--- src/rtl/tnn_feature_loader.sv ---
// tnn_feature_loader: assembles a serial FW-bit feature stream into one
// registered 5-feature frame (a..e) for the TNN classifier core.
//
// Ports:
//   clk, rst              clock, asynchronous active-high reset
//   s_valid/s_ready       input beat handshake
//   s_data, s_last        feature value, end-of-frame marker (5th beat)
//   out_a..out_e          registered frame, stream order (a first)
//   m_valid/m_ready       output frame handshake
//   err_frame             one-cycle pulse on a framing error
//   frame_cnt, err_cnt    saturating 16-bit statistics; present only when
//                         TNN_LOADER_STATS_EN is defined
module tnn_feature_loader #(
    parameter int unsigned FW    = 3,
    parameter int unsigned NFEAT = 5
) (
    input  logic          clk,
    input  logic          rst,
    input  logic          s_valid,
    output logic          s_ready,
    input  logic [FW-1:0] s_data,
    input  logic          s_last,
    output logic [FW-1:0] out_a,
    output logic [FW-1:0] out_b,
    output logic [FW-1:0] out_c,
    output logic [FW-1:0] out_d,
    output logic [FW-1:0] out_e,
    output logic          m_valid,
    input  logic          m_ready,
    output logic          err_frame
`ifdef TNN_LOADER_STATS_EN
    ,
    output logic [15:0]   frame_cnt,
    output logic [15:0]   err_cnt
`endif
);

    localparam int unsigned IW = 3;
    localparam logic [IW-1:0] LAST_IDX = IW'(NFEAT - 1);

    typedef enum logic [1:0] {FILL, FULL, RESYNC} state_t;

    state_t        state, state_next;
    logic [IW-1:0] idx, idx_next;
    logic [FW-1:0] shadow [NFEAT];
    logic          beat;
    logic          shadow_we;
    logic          load_direct;
    logic          load_shadow;
    logic          m_valid_next;
    logic          err_next;

    assign beat = s_valid && s_ready;

    // State register; s_ready is registered from the next state so it never
    // depends combinationally on m_ready.
    always_ff @(posedge clk or posedge rst) begin
        if (rst) begin
            state   <= FILL;
            idx     <= '0;
            s_ready <= 1'b1;
        end else begin
            state   <= state_next;
            idx     <= idx_next;
            s_ready <= (state_next != FULL);
        end
    end

    // Next-state and datapath control.
    always_comb begin
        state_next   = state;
        idx_next     = idx;
        shadow_we    = 1'b0;
        load_direct  = 1'b0;
        load_shadow  = 1'b0;
        err_next     = 1'b0;
        m_valid_next = m_valid && !m_ready;
        case (state)
            FILL: begin
                if (beat) begin
                    shadow_we = 1'b1;
                    if (idx != LAST_IDX) begin
                        if (s_last) begin
                            err_next = 1'b1;
                            idx_next = '0;
                        end else begin
                            idx_next = idx + IW'(1);
                        end
                    end else begin
                        idx_next = '0;
                        if (s_last) begin
                            // Output free or draining: bypass the 5th beat straight in.
                            if (!m_valid || m_ready) begin
                                load_direct  = 1'b1;
                                m_valid_next = 1'b1;
                            end else begin
                                state_next = FULL;
                            end
                        end else begin
                            err_next   = 1'b1;
                            state_next = RESYNC;
                        end
                    end
                end
            end
            FULL: begin
                if (m_ready) begin
                    load_shadow  = 1'b1;
                    m_valid_next = 1'b1;
                    state_next   = FILL;
                end
            end
            RESYNC: begin
                if (beat && s_last) begin
                    state_next = FILL;
                    idx_next   = '0;
                end
            end
            default: begin
                state_next = FILL;
                idx_next   = '0;
            end
        endcase
    end

    // Shadow buffer, output registers and status flags.
    always_ff @(posedge clk or posedge rst) begin
        if (rst) begin
            for (int i = 0; i < int'(NFEAT); i++) shadow[i] <= '0;
            out_a     <= '0;
            out_b     <= '0;
            out_c     <= '0;
            out_d     <= '0;
            out_e     <= '0;
            m_valid   <= 1'b0;
            err_frame <= 1'b0;
        end else begin
            m_valid   <= m_valid_next;
            err_frame <= err_next;
            if (shadow_we) shadow[idx] <= s_data;
            if (load_direct) begin
                out_a <= shadow[0];
                out_b <= shadow[1];
                out_c <= shadow[2];
                out_d <= shadow[3];
                out_e <= s_data;
            end else if (load_shadow) begin
                out_a <= shadow[0];
                out_b <= shadow[1];
                out_c <= shadow[2];
                out_d <= shadow[3];
                out_e <= shadow[4];
            end
        end
    end

`ifdef TNN_LOADER_STATS_EN
    // Saturating frame and error counters.
    always_ff @(posedge clk or posedge rst) begin
        if (rst) begin
            frame_cnt <= '0;
            err_cnt   <= '0;
        end else begin
            if (m_valid && m_ready && frame_cnt != 16'hFFFF) frame_cnt <= frame_cnt + 16'd1;
            if (err_next && err_cnt != 16'hFFFF) err_cnt <= err_cnt + 16'd1;
        end
    end
`endif

endmodule

--- config.mk ---
export PLATFORM = asap7
export DESIGN_NAME = tnn_feature_loader
export DESIGN_NICKNAME = d
export VERILOG_FILES = /design/src/rtl/tnn_feature_loader.sv
export SDC_FILE = /design/constraint.sdc
export NUM_CORES = 1
export LEC_CHECK = 0
export BUFFER_PORTS_ARGS = -buffer_cell BUFx2_ASAP7_75t_R
export CAP_MARGIN = 15
export CELL_PAD_IN_SITES_DETAIL_PLACEMENT = 1
export CELL_PAD_IN_SITES_GLOBAL_PLACEMENT = 1
export CORE_UTILIZATION = 43
export CORNER = WC
export CTS_CLUSTER_DIAMETER = 50
export CTS_CLUSTER_SIZE = 24
export DETAILED_ROUTE_END_ITERATION = 16
export PLACE_DENSITY = 0.86
export SYNTH_ARGS = -nofsm -noshare
export SYNTH_HDL_FRONTEND = slang
export SYNTH_SLANG_ARGS = --single-unit
--- constraint.sdc ---
# times in ps, capacitances in fF
create_clock -name clk -period 360 [get_ports clk]
set_clock_uncertainty 15 [all_clocks]
set_input_delay 18 -clock clk [delete_from_list [all_inputs] [get_ports clk]]
set_output_delay 18 -clock clk [all_outputs]
set_load 10 [all_outputs]
== Word level (Yosys, flattened, before mapping) ==
Cells that the tools add are included.
Widths: inputs -> output; s select.
Word-level totals
  latch bits: 0
  word-level logic and storage cells: 81
  input bits: 8
  memory bits (writable): 0
  bits in read-only memories: 0
  memories: 0
  flip-flop bits (word level): 38
Cells by class
  shift operators: 0
  equal/unequal tests: 6
  bitwise gates (word level): 2
  mux-type cells: 45
  $mul: 0
  divide/modulo/power cells: 0
  order comparisons: 2
  add/sub/neg operators: 1
  reduce and logical (&&, ||, !) cells: 10
Operators with widths (number)
  $mux 3: 15
  $mux 1: 19
  $bwmux 15: 1
  $mux 2: 6
  $demux 3 s3: 1
  $pmux 3 s3: 1
  $pmux 2 s3: 1
  $ge 4x4->1 const B: 1
  $logic_and 1x1->1: 4
  $lt 4x1->1 const B: 1
  $ne 2x2->1 const B: 2
  $not 3->4: 1
  $add 3x1->3 const B: 1
  $ne 3x3->1 const B: 1
  $reduce_and 3->1: 1
  $eq 2x1->1 const B: 1
  $eq 2x2->1 const B: 1
  $logic_not 1->1: 2
  $logic_not 2->1: 1
  $ne 2x1->1 const B: 1
  $pmux 1 s2: 1
  $reduce_bool 2->1: 1
  $logic_or 1x1->1: 1
  $not 1->1: 1

== Longest topological paths before layout ==
Gate-level depths: netlist (run 1).
  word-level depth: 8
  depth in mapped cells: 7
  gate-level depth less buffers: 4

== Least setup slack after synthesis (run 1) ==
Ideal clock, no wire load.
  path type: register -> register
  from: reg s_ready
  to: reg out_a[2]
  buffers on the path: 2
  cell stages (with the launch flop): 7
  setup slack: -44.1 ps
  library setup time: 39.6 ps
  data arrival time: 349.5 ps
  data required time: 305.4 ps
  cells stage by stage: DFFASRHQNx1 > INVx2 > AND3x2 > AO32x1 > BUFx3 > BUFx12f > AOI22x1
Between the ends
  cells in the longest elaborated chain, start to end: 4
  elaborated cells on any way between the ends: 5
  classes of those cells: mux (3); reduce/logical (2)
Ends and longest elaborated chain
  from (decl): RTL line 20  | output logic s_ready,
  from (signal assigned): RTL line 65  | s_ready <= (state_next != FULL);
  $logic_and 1x1->1 *: RTL line 53  | assign beat = s_valid && s_ready;
  $mux 1 *: RTL line 80  | if (beat) begin
  $mux 1 *: RTL line 78  | case (state)
  $mux 3 or $reduce_bool 2->1 (tied branches)
  to (signal assigned): RTL line 142  | out_a <= shadow[0];
  to (signal assigned): RTL line 148  | out_a <= shadow[0];
  to (decl): RTL line 23  | output logic [FW-1:0] out_a,
Every way passes the cells marked *; elsewhere a longest branch is shown, timed or not.
A chain may end at the register's enable or synchronous reset.

== Worst setup path after layout (run 1) ==
  from: reg state[0]
  to: reg out_d[2]
Between the ends
  cells in the longest elaborated chain, start to end: 3
  elaborated cells on any way between the ends: 6
  classes of those cells: eq/ne (1); mux (3); reduce/logical (2)
Ends and longest elaborated chain
  from (decl): RTL line 43  | state_t state, state_next;
  from (signal assigned): RTL line 63  | state <= state_next;
  $eq 2x1->1 or $logic_not 2->1 (tied branches): RTL line 78
  $mux 1: RTL line 78
  $reduce_bool 2->1 (no source line) or $mux 3 (tied branches)
  to (signal assigned): RTL line 145  | out_d <= shadow[3];
  to (signal assigned): RTL line 151  | out_d <= shadow[3];
  to (decl): RTL line 26  | output logic [FW-1:0] out_d,
Parallel ways exist; a longest one is shown, timed or not.

==> results of run 1 <==
==> metal layers <==
| layer | routed length (microns) | track usage, % | vias to the layer above | share of wire [%] |
|---|---|---|---|---|
| M1 | - | - | 822 | - |
| M2 | 228 | 16.40 | 1198 | 38 |
| M6 | 0 | 0 | 0 | 0 |
| M5 | 13 | 1.906 | 0 | 2.2 |
| M4 | 43 | 2.070 | 19 | 7.1 |
| M7 | 0 | 0 | - | 0 |
| M3 | 318 | 16.00 | 88 | 53 |
==> what timing repair did <==
item | in CTS | in global routing
gates resized for setup | 9 | 2
pin swaps | 6 | 6
hold buffers | 17 | 0
setup buffers | 6 | 0
setup endpoints to repair | 32 | 34
endpoints found under the hold margin | 49 | 0
==> final cells by class <==
cell class / instances / share of cell area [%]
Sequential cell: 38 / 38.35
Inverter: 35 / 4.231
Clock inverter: 2 / 0.3882
Multi-Input combinational cell: 111 / 31.56
Timing Repair Buffer: 69 / 14.95
Clock buffer: 6 / 1.436
Tap cell: 60 / 4.658
Tie cell: 38 / 4.425
==> worst reg2reg max path, delay by kind of cell, from the launching register on <==
kind | cells | stage delay (ps)
flip-flops | 1 | 137
AO/OA/AOI/OAI | 2 | 77
buffers and inverters | 1 | 41
AND/OR/NAND/NOR | 2 | 85
==> Yosys cell counts, types with 4 or more instances <==
master,n
NOR2x1,4
OA21x2,16
AND2x2,16
OR3x1,7
BUFx2,7
AO21x1,9
AND4x1,5
DFFASRHQNx1,38
NAND2x1,12
INVx1,34
AOI22x1,12
==> where the power goes <==
part / switching, uW / internal (uW) / leakage [uW]
logic: 118 / 86.6 / 0.279
registers: 27.0 / 150 / 0.100
clock network: 33.8 / 20.4 / 0.0101
==> worst min path at each step <==
stage                     startpoint                     to  slack, ps  depth (start not counted)
after global routing          s_last    err_frame$_DFF_PP0_          5                          5
after global placement        s_last    err_frame$_DFF_PP0_         31                          2
after CTS                     s_last    err_frame$_DFF_PP0_          4                          5
after floorplan               s_last    err_frame$_DFF_PP0_         -5                          1
final                            rst  shadow[7]$_DFFE_PP0P_          9                          4
after detailed placement      s_last    err_frame$_DFF_PP0_         32                          2
==> through the flow <==
stage | total power [uW] | cells | hold slack (ps) | setup slack [ps]
2_1_floorplan | 344.5 | 235 | -4.985 | -34.47
3_3_place_gp | 374.5 | 328 | 31.35 | -13.45
3_5_place_dp | 377.7 | 328 | 31.92 | -19.74
4_1_cts | 435.9 | 359 | 3.820 | -17.45
5_1_grt | 448.7 | 359 | 4.871 | -29.87
6_report | 435.4 | 359 | 8.510 | -25.40
==> state kept, by name, indices dropped and copies added, names as in the netlist <==
signal and flops:
out_d 3, out_a 3, out_b 3, s_ready 1, err_frame 1, out_e 3, shadow 15, m_valid 1
state 2, idx 3, out_c 3
==> cell families after synthesis <==
family | synth area share [%]
flip-flops | 49.11
buffers and inverters | 10.59
other | 0.1491
AO/OA/AOI/OAI | 19.88
AND/OR/NAND/NOR | 20.28
==> out/results.txt, run 1 <==
Worst-path clk slew = 60 ps
DRC = 0
Initial drt markers = 36
Post-Syn Area = 29.34 sq um
Ys flop type = DFFASRHQNx1
Routability cong. = 0.5050
Critical Path End = out_d[2]$_DFFE_PP0P_
Total grt overflow = 0
CP required = 395 ps
Reg2reg end = out_d[2]$_DFFE_PP0P_
Fillers = 482
Overall Global Routing Usage = 7.497%
Diodes inserted = 0
CP Depth = 5
Initial Util = 44.12%
F_max = 2595 MHz
Worst Reg2Reg Path Length in Cells = 5
Tmin final = 385.4 ps
Crit start category = register
CTS sink count = 38
Count of final max-slew check failures = 0
CP Capture Type = register
Vias in the first global route = 2073
Delay-heaviest family, CP = flip-flops
Worst path buffer plus inverter count = 1
WL/cell = 1.680 microns
Most common cell after layout, fill and taps aside = BUFx2
Setup violators final = 31
Crit. Startpoint = state[0]$_DFF_PP0_
DR pass1 iterations = 3
Max-slew headroom = 40.94%
Final core utilization = 56.49%
H-Tree Depth = 2
CTS tree = done
# IOs = 26
Area leader, netlist = DFFASRHQNx1
Period utilization = 107.1%
Share of the yosys chip area belonging to registers = 49.11%
R2r setup slk = -25 ps
Pwr dens = 11590 mW/mm^2
Yosys warnings = 1
Netlist cell types = 34
Rows = 30
Routed vias = 2127
HP Class = input port to asynchronous set/reset pin
Root Driver = BUFx2
Final Worst Setup Slack = -25.40 ps
Final Net Count = 306
Die W = 10.26 microns
CP max stage delay = 137 ps
CTS Buffer Depth = 2
Worst path slowest cell = DFFASRHQNx1
Ranking of synthesized cells by area = DFFASRHQNx1 (49%), AOI22x1 (6.0%), OA21x2 (5.6%), INVx1 (5.1%), AND2x2 (4.8%)
Die height = 10.26 microns
Area after DPL = 34.85 sq um
Hold Fails Final Rpt = 0
Pleak = 0.3895 uW
Gate Count Post-Synth = 198
Number of buffers created by CTS = 5
Crit-path cells = AND2x4 > AND3x2 > AO32x1 > BUFx6f > AOI22x1
Share of cells above drive strength 1 = 43.48%
Outcome = finished, violations left
FF+latch count, synth = 38
Register area = 14.41 sq um
Final instance area = 37.56 sq um
Worst-Margin Slew = 189.0 ps
First-pass GRT wire length = 972 microns
Unrepaired setup endpoints after global routing = yes
Crit Path Category = register to register
Area share of the leading cell type in the synthesized netlist = 49.11%
Final ANT Viol Nets = 0
Multi-input gate area = 11.85 sq um
Max cap viols = 0
R2r startpoint = state[0]$_DFF_PP0_
FFs w/ async S/R, synth = 100.0%
Critical path fanouts, max = 12
Synthesized area per cell = 0.1482 sq um
CORE AREA = 66.48 sq um
Vias per Instance = 5.925
Setup TNS = -408.0 ps
Routed wire length = 603 microns
VDD IR max = 2.390 mV
Final HPWL DP = 437 microns
Largest net degree at the start of global routing = 29
Failing checks = setup timing
Skew-Pair Late Insertion Delay = 81 ps
DIE AREA = 105.2 sq um
CP Data Arrival Time = 421 ps
Most frequent cells in the layout = BUFx2 (60), DFFASRHQNx1 (38), TIEHIx1 (38)
Area Overhead vs Synth = 28.03%
Number of port buffers = 25
No activity file was read; power rests on OpenSTA's default activity.
==> run 2, diff against run 1 <==
- PLACE_DENSITY: 0.86 -> 0.8
==> run 2 against run 1 <==
Compared with the run above:
- utilization is 0.31 points higher
- largest power group unchanged
- design area up 0.54%
- count of clock-buffer cells in the layout did not move
- highest routed layer unchanged
- via count up 0.52%
- setup slack improved by 0.80 ps
- sequential cell count unchanged
- the run still ends with setup timing unresolved
- largest cell class unchanged
- worst hold slack got worse by 0.65 ps
- combinational power about the same
- global-route usage grew 0.34 points
- critical path depth unchanged
- power is 0.25% lower
==> out/results.txt, run 2 (synthesis gave the netlist of run 1 again) <==
# IOs = 26 (unchanged)
Skew-Pair Late Insertion Delay = 80 ps (was 81 ps)
Most common cell after layout, fill and taps aside = BUFx2 (unchanged)
Root Driver = BUFx2 (unchanged)
Outcome = finished, violations left (unchanged)
Routed wire length = 633 microns (was 603 microns)
Die height = 10.26 microns (unchanged)
H-Tree Depth = 2 (unchanged)
Clock Power Share = 12.3% (was 12.4%)
Crit start category = register (unchanged)
Tmin final = 384.6 ps (was 385.4 ps)
Multi-input gate area = 11.91 sq um (was 11.85 sq um)
Count of final max-slew check failures = 0 (unchanged)
CTS tree = done (unchanged)
Diodes inserted = 0 (unchanged)
Worst-path clk slew = 56 ps (was 60 ps)
Vias per Instance = 5.922 (was 5.925)
Period utilization = 106.8% (was 107.1%)
CP Capture Type = register (unchanged)
Routability cong. = 0.5519 (was 0.5050)
Final Net Count = 308 (was 306)
WL M3 = 331 microns (was 318 microns)
Fillers = 500 (was 482)
Failing checks = setup timing (unchanged)
Unrepaired setup endpoints after global routing = yes (unchanged)
Final ANT Viol Nets = 0 (unchanged)
DR pass1 iterations = 4 (was 3)
Critical path fanouts, max = 12 (unchanged)
Net switching power = 177.8 uW (was 178.5 uW)
Max FFs per register = 15 (unchanged)
Wire length on M2 = 230 microns (was 228 microns)
CP required = 393 ps (was 395 ps)
DIE AREA = 105.2 sq um (unchanged)
Worst-Margin Slew = 92.99 ps (was 189.0 ps)
VDD IR max = 2.838 mV (was 2.390 mV)
Final Worst Setup Slack = -24.60 ps (was -25.40 ps)
First-pass GRT wire length = 1003 microns (was 972 microns)
Crit Path Category = register to register (unchanged)
Initial Util = 44.12% (unchanged)
Biggest register = shadow (unchanged)
Max cap viols = 0 (unchanged)
Number of port buffers = 25 (unchanged)
Initial drt markers = 20 (was 36)
Die W = 10.26 microns (unchanged)
WL/cell = 1.753 microns (was 1.680 microns)
Vias in the first global route = 2109 (was 2073)
Largest net degree at the start of global routing = 18 (was 29)
Pleak = 0.3986 uW (was 0.3895 uW)
HP Class = input port to register (was input port to asynchronous set/reset pin)
Register area = 14.41 sq um (unchanged)
Most frequent cells in the layout = BUFx2 (58), DFFASRHQNx1 (38), TIEHIx1 (38) (was BUFx2 (60), DFFASRHQNx1 (38), TIEHIx1 (38))
Final HPWL DP = 450.8 microns (was 437 microns)
Register share of total power = 40.7% (was 40.6%)
Overall Global Routing Usage = 7.835% (was 7.497%)
Total grt overflow = 0 (unchanged)
Pwr dens = 11500 mW/mm^2 (was 11590 mW/mm^2)
CTS sink count = 38 (unchanged)
Switching share of power = 40.94% (was 40.98%)
CORE AREA = 66.48 sq um (unchanged)
Area Overhead vs Synth = 28.73% (was 28.03%)
Setup violators final = 26 (was 31)
Hold WS = 7.857 ps (was 8.510 ps)
Hold Fails Final Rpt = 0 (unchanged)
CTS Buffer Depth = 2 (unchanged)
Pint = 256.1 uW (was 256.6 uW)
F_max = 2600 MHz (was 2595 MHz)
Share of cells above drive strength 1 = 43.85% (was 43.48%)
Routed vias = 2138 (was 2127)
Number of buffers created by CTS = 5 (unchanged)
Max-slew headroom = 70.94% (was 40.94%)
Final core utilization = 56.80% (was 56.49%)
DRC = 0 (unchanged)
CP Data Arrival Time = 418 ps (was 421 ps)
M4 WL = 50 microns (was 43 microns)
Rows = 30 (unchanged)
Combinational Power Share = 47.0% (about the same)
==> run 2: area by class of cell <==
class | count | share of cell area (%)
Inverter | 35 | 4.208
Sequential cell | 38 | 38.15
Tap cell | 60 | 4.633
Clock buffer | 6 | 1.429
Tie cell | 38 | 4.402
Timing Repair Buffer | 71 | 15.25
Clock inverter | 2 | 0.3861
Multi-Input combinational cell | 111 | 31.54
==> run 2: repair_timing <==
action,CTS,global route
pin swaps,9,6
hold buffers,18,0
gates resized for setup,6,4
endpoints found under the setup margin,28,35
hold endpoints to repair,34,0
setup buffers,6,0
==> run 2: power groups by stage <==
stage / clock network, uW / logic (uW) / registers (uW)
floorplan: 0 / 169 / 176
global placement: 0 / 195 / 180
detailed placement: 0 / 198 / 180
CTS: 54.2 / 204 / 177
global route: 57.6 / 211 / 179
finish: 53.6 / 204 / 177
==> run 2: routing by layer <==
layer	up-vias	share of wire [%]	track usage (%)
M7	-	0	0
M6	0	0	0
M5	0	3.2	2.030
M4	24	7.9	2.150
M3	90	52	17.20
M2	1198	36	16.54
M1	826	-	-
==> run 2: per-stage QoR <==
step | power, uW | cell area [sq um] | cells | setup slack (ps) | setup TNS, ps
finish | 434.4 | 37.76 | 361 | -24.60 | -337.9
floorplan | 344.5 | 31.07 | 235 | -34.47 | -383.6
global placement | 375.2 | 35.08 | 329 | -16.17 | -160.3
detailed placement | 378.1 | 35.08 | 329 | -16.89 | -268.8
CTS | 434.8 | 37.65 | 361 | -16.65 | -272.8
global route | 448.1 | 37.76 | 361 | -34.11 | -584.2
==> run 2: final timing paths <==
path                                             from                    to  slack, ps  depth (start not counted)
worst max-delay path               state[1]$_DFF_PP0_  out_c[1]$_DFFE_PP0P_        -25                          5
worst min-delay path                          m_ready    state[0]$_DFF_PP0_          8                          4
worst max register to register     state[1]$_DFF_PP0_  out_c[1]$_DFFE_PP0P_        -25                          5
worst min register to register  shadow[8]$_DFFE_PP0P_  out_c[2]$_DFFE_PP0P_         60                          1
max in group asynchronous                         rst     s_ready$_DFF_PP1_        246                          5
min in group asynchronous                         rst     m_valid$_DFF_PP0_         15                          5
==> run 2: critical path, stage by stage, from the launching register on <==
cell	delay (ps)
DFFASRHQNx1	135
BUFx3	49
AND2x4	30
AO32x1	51
BUFx6f	42
AOI22x1	26
==> run 3, diff against run 2 <==
==> constraint.sdc (replaced) <==
# times in ps, capacitances in fF
create_clock -name clk -period 360 [get_ports clk]
set_clock_uncertainty 15 [all_clocks]
set_input_delay 90 -clock clk [delete_from_list [all_inputs] [get_ports clk]]
set_output_delay 90 -clock clk [all_outputs]
set_load 10 [all_outputs]
==> run 3 against run 2 <==
Compared with the run above:
- the flow still finishes with violations (setup timing)
- clock power grew 15%
- sequential share of layout area shrank 1.0 points
- final cell count shrank 1.1%
- design area grew 2.8%
- global-route usage shrank 0.39 points
- sequential cell count is the same
- register-to-register slack is essentially flat
- setup slack lost 0.59 ps
- fmax shrank 0.15%
- power grew 9.2%
- critical endpoint is now out_b[2]$_DFFE_PP0P_
- largest cell class unchanged
- largest power group unchanged
==> out/results.txt, run 3 (synthesis gave the netlist of run 1 again) <==
Die height = 10.26 microns (unchanged)
H-Tree Depth = 2 (unchanged)
Final core utilization = 58.38% (was 56.80%)
Final instance area = 38.81 sq um (was 37.76 sq um)
Vias in the first global route = 2161 (was 2109)
Overall Global Routing Usage = 7.447% (was 7.835%)
DRC = 0 (unchanged)
VDD IR max = 3.140 mV (was 2.838 mV)
Largest net degree at the start of global routing = 18 (unchanged)
Crit. Startpoint = s_ready$_DFF_PP1_ (was state[1]$_DFF_PP0_)
Worst Reg2Reg Path Length in Cells = 5 (unchanged)
DR pass1 iterations = 3 (was 4)
Worst-Margin Slew = 103.1 ps (was 92.99 ps)
CTS Buffer Depth = 2 (unchanged)
Routability cong. = 0.5476 (was 0.5519)
Most frequent cells in the layout = DFFASRHQNx1 (38), TIEHIx1 (38), BUFx2 (36) (was BUFx2 (58), DFFASRHQNx1 (38), TIEHIx1 (38))
Area after DPL = 35.25 sq um (was 35.08 sq um)
CORE AREA = 66.48 sq um (unchanged)
Critical path fanouts, max = 15 (was 12)
Share of cells above drive strength 1 = 43.43% (was 43.85%)
Max FFs per register = 15 (unchanged)
Routed vias = 2130 (was 2138)
Crit start category = register (unchanged)
CTS sink count = 38 (unchanged)
Final Net Count = 304 (was 308)
Initial Util = 44.12% (unchanged)
CTS tree = done (unchanged)
Reg2reg end = out_b[2]$_DFFE_PP0P_ (was out_c[1]$_DFFE_PP0P_)
Number of port buffers = 25 (unchanged)
Critical Path End = out_b[2]$_DFFE_PP0P_ (was out_c[1]$_DFFE_PP0P_)
Worst-path clk slew = 57 ps (was 56 ps)
Hold Fails Final Rpt = 0 (unchanged)
Die W = 10.26 microns (unchanged)
Number of buffers created by CTS = 5 (unchanged)
Final ANT Viol Nets = 0 (unchanged)
Root Driver = BUFx2 (unchanged)
Area Overhead vs Synth = 32.31% (was 28.73%)
Unrepaired setup endpoints after global routing = yes (unchanged)
Initial drt markers = 42 (was 20)
CP Capture Type = register (unchanged)
Crit Path Category = register to register (unchanged)
Max cap viols = 0 (unchanged)
HP Class = input port to asynchronous set/reset pin (was input port to register)
Biggest register = shadow (unchanged)
Diodes inserted = 0 (unchanged)
Routed wire length = 606 microns (was 633 microns)
Top Usage Layer GRT = M3 (unchanged)
Total grt overflow = 0 (unchanged)
# IOs = 26 (unchanged)
M3 GRT Util = 16.68% (was 17.20%)
Final HPWL DP = 437.2 microns (was 450.8 microns)
Pwr dens = 12220 mW/mm^2 (was 11500 mW/mm^2)
Vias per Instance = 5.966 (was 5.922)
CP required = 392 ps (was 393 ps)
Rows = 30 (unchanged)
Tmin final = 385.2 ps (was 384.6 ps)
WL/cell = 1.697 microns (was 1.753 microns)
R2r setup slk = -25 ps (about the same)
First-pass GRT wire length = 984 microns (was 1003 microns)
F_max = 2596 MHz (was 2600 MHz)
Outcome = finished, violations left (unchanged)
Setup violators final = 29 (was 26)
DIE AREA = 105.2 sq um (unchanged)
Pleak = 0.4386 uW (was 0.3986 uW)
Skew-Pair Late Insertion Delay = 80 ps (about the same)
M4 usage = 2.110% (was 2.150%)
M2 Use GR = 15.43% (was 16.54%)
Count of final max-slew check failures = 0 (unchanged)
Max-slew headroom = 67.79% (was 70.94%)
CP Data Arrival Time = 417 ps (was 418 ps)
R2r startpoint = s_ready$_DFF_PP1_ (was state[1]$_DFF_PP0_)
Period utilization = 107.0% (was 106.8%)
Final Worst Setup Slack = -25.19 ps (was -24.60 ps)
Failing checks = setup timing (unchanged)
[run 3: cell count changes in the layout (fill, tap and decap cells not counted), sizes merged]
| cell | previous run | this run |
|---|---|---|
| INV | 37 | 36 |
| BUF | 77 | 74 |
[run 3: layout make-up]
type | instances | area [sq um]
clock buffers | 7 | 0.7436
clock inverters | 1 | 0.08748
fillers | 497 | 27.67
inverters | 35 | 1.589
multi-input cells | 111 | 11.91
flip-flops and latches | 38 | 14.41
well taps | 60 | 1.750
tie cells | 38 | 1.662
repair buffers | 67 | 6.663
[run 3: how the worst min path moves through the flow]
stage                           from                    to  slack (ps)
3_5_place_dp   shadow[9]$_DFFE_PP0P_  out_b[0]$_DFFE_PP0P_          68
2_1_floorplan  shadow[9]$_DFFE_PP0P_  out_b[0]$_DFFE_PP0P_          65
6_report                         rst  out_e[1]$_DFFE_PP0P_           5
5_1_grt                          rst  out_e[1]$_DFFE_PP0P_         0.8
4_1_cts                          rst  out_e[1]$_DFFE_PP0P_           4
3_3_place_gp   shadow[7]$_DFFE_PP0P_  out_c[1]$_DFFE_PP0P_          67
[run 3: routing by layer]
metal  vias up  wire, microns
M7           -              0
M6           0              0
M5           0             11
M4          21             39
M3          92            328
M2        1199            226
M1         818              -
[run 3: critical path, stage by stage (launching register included)]
cell and delay, ps:
DFFASRHQNx1 120, BUFx3 47, OR3x1 49, OR3x1 49, BUFx6f 42, AOI22x1 26
[run 3: timing repair]
| item | in CTS | in global routing |
|---|---|---|
| setup buffers | 11 | 6 |
| pin swaps | 5 | 8 |
| gates resized for setup | 34 | 27 |
| hold buffers | 0 | 0 |
| setup endpoints to repair | 45 | 50 |
[run 3: per-stage QoR]
| stage | instances | setup TNS (ps) | hold WS [ps] | power (uW) | worst slack (ps) |
|---|---|---|---|---|---|
| finish | 357 | -489.1 | 5.006 | 474.4 | -25.19 |
| detailed placement | 332 | -228.1 | 68.39 | 377.5 | -19.24 |
| global placement | 332 | -146.7 | 66.53 | 374.6 | -16.68 |
| global route | 357 | -790.1 | 0.7963 | 490.4 | -32.59 |
| CTS | 351 | -358.2 | 4.241 | 457.3 | -21.10 |
| floorplan | 235 | -383.6 | 64.74 | 344.5 | -34.47 |
[run 3: power by group]
group	internal, uW	total (uW)	switching (uW)
sequential	150	176	26.5
clock	28.7	61.5	32.7
combinational	113	237	124
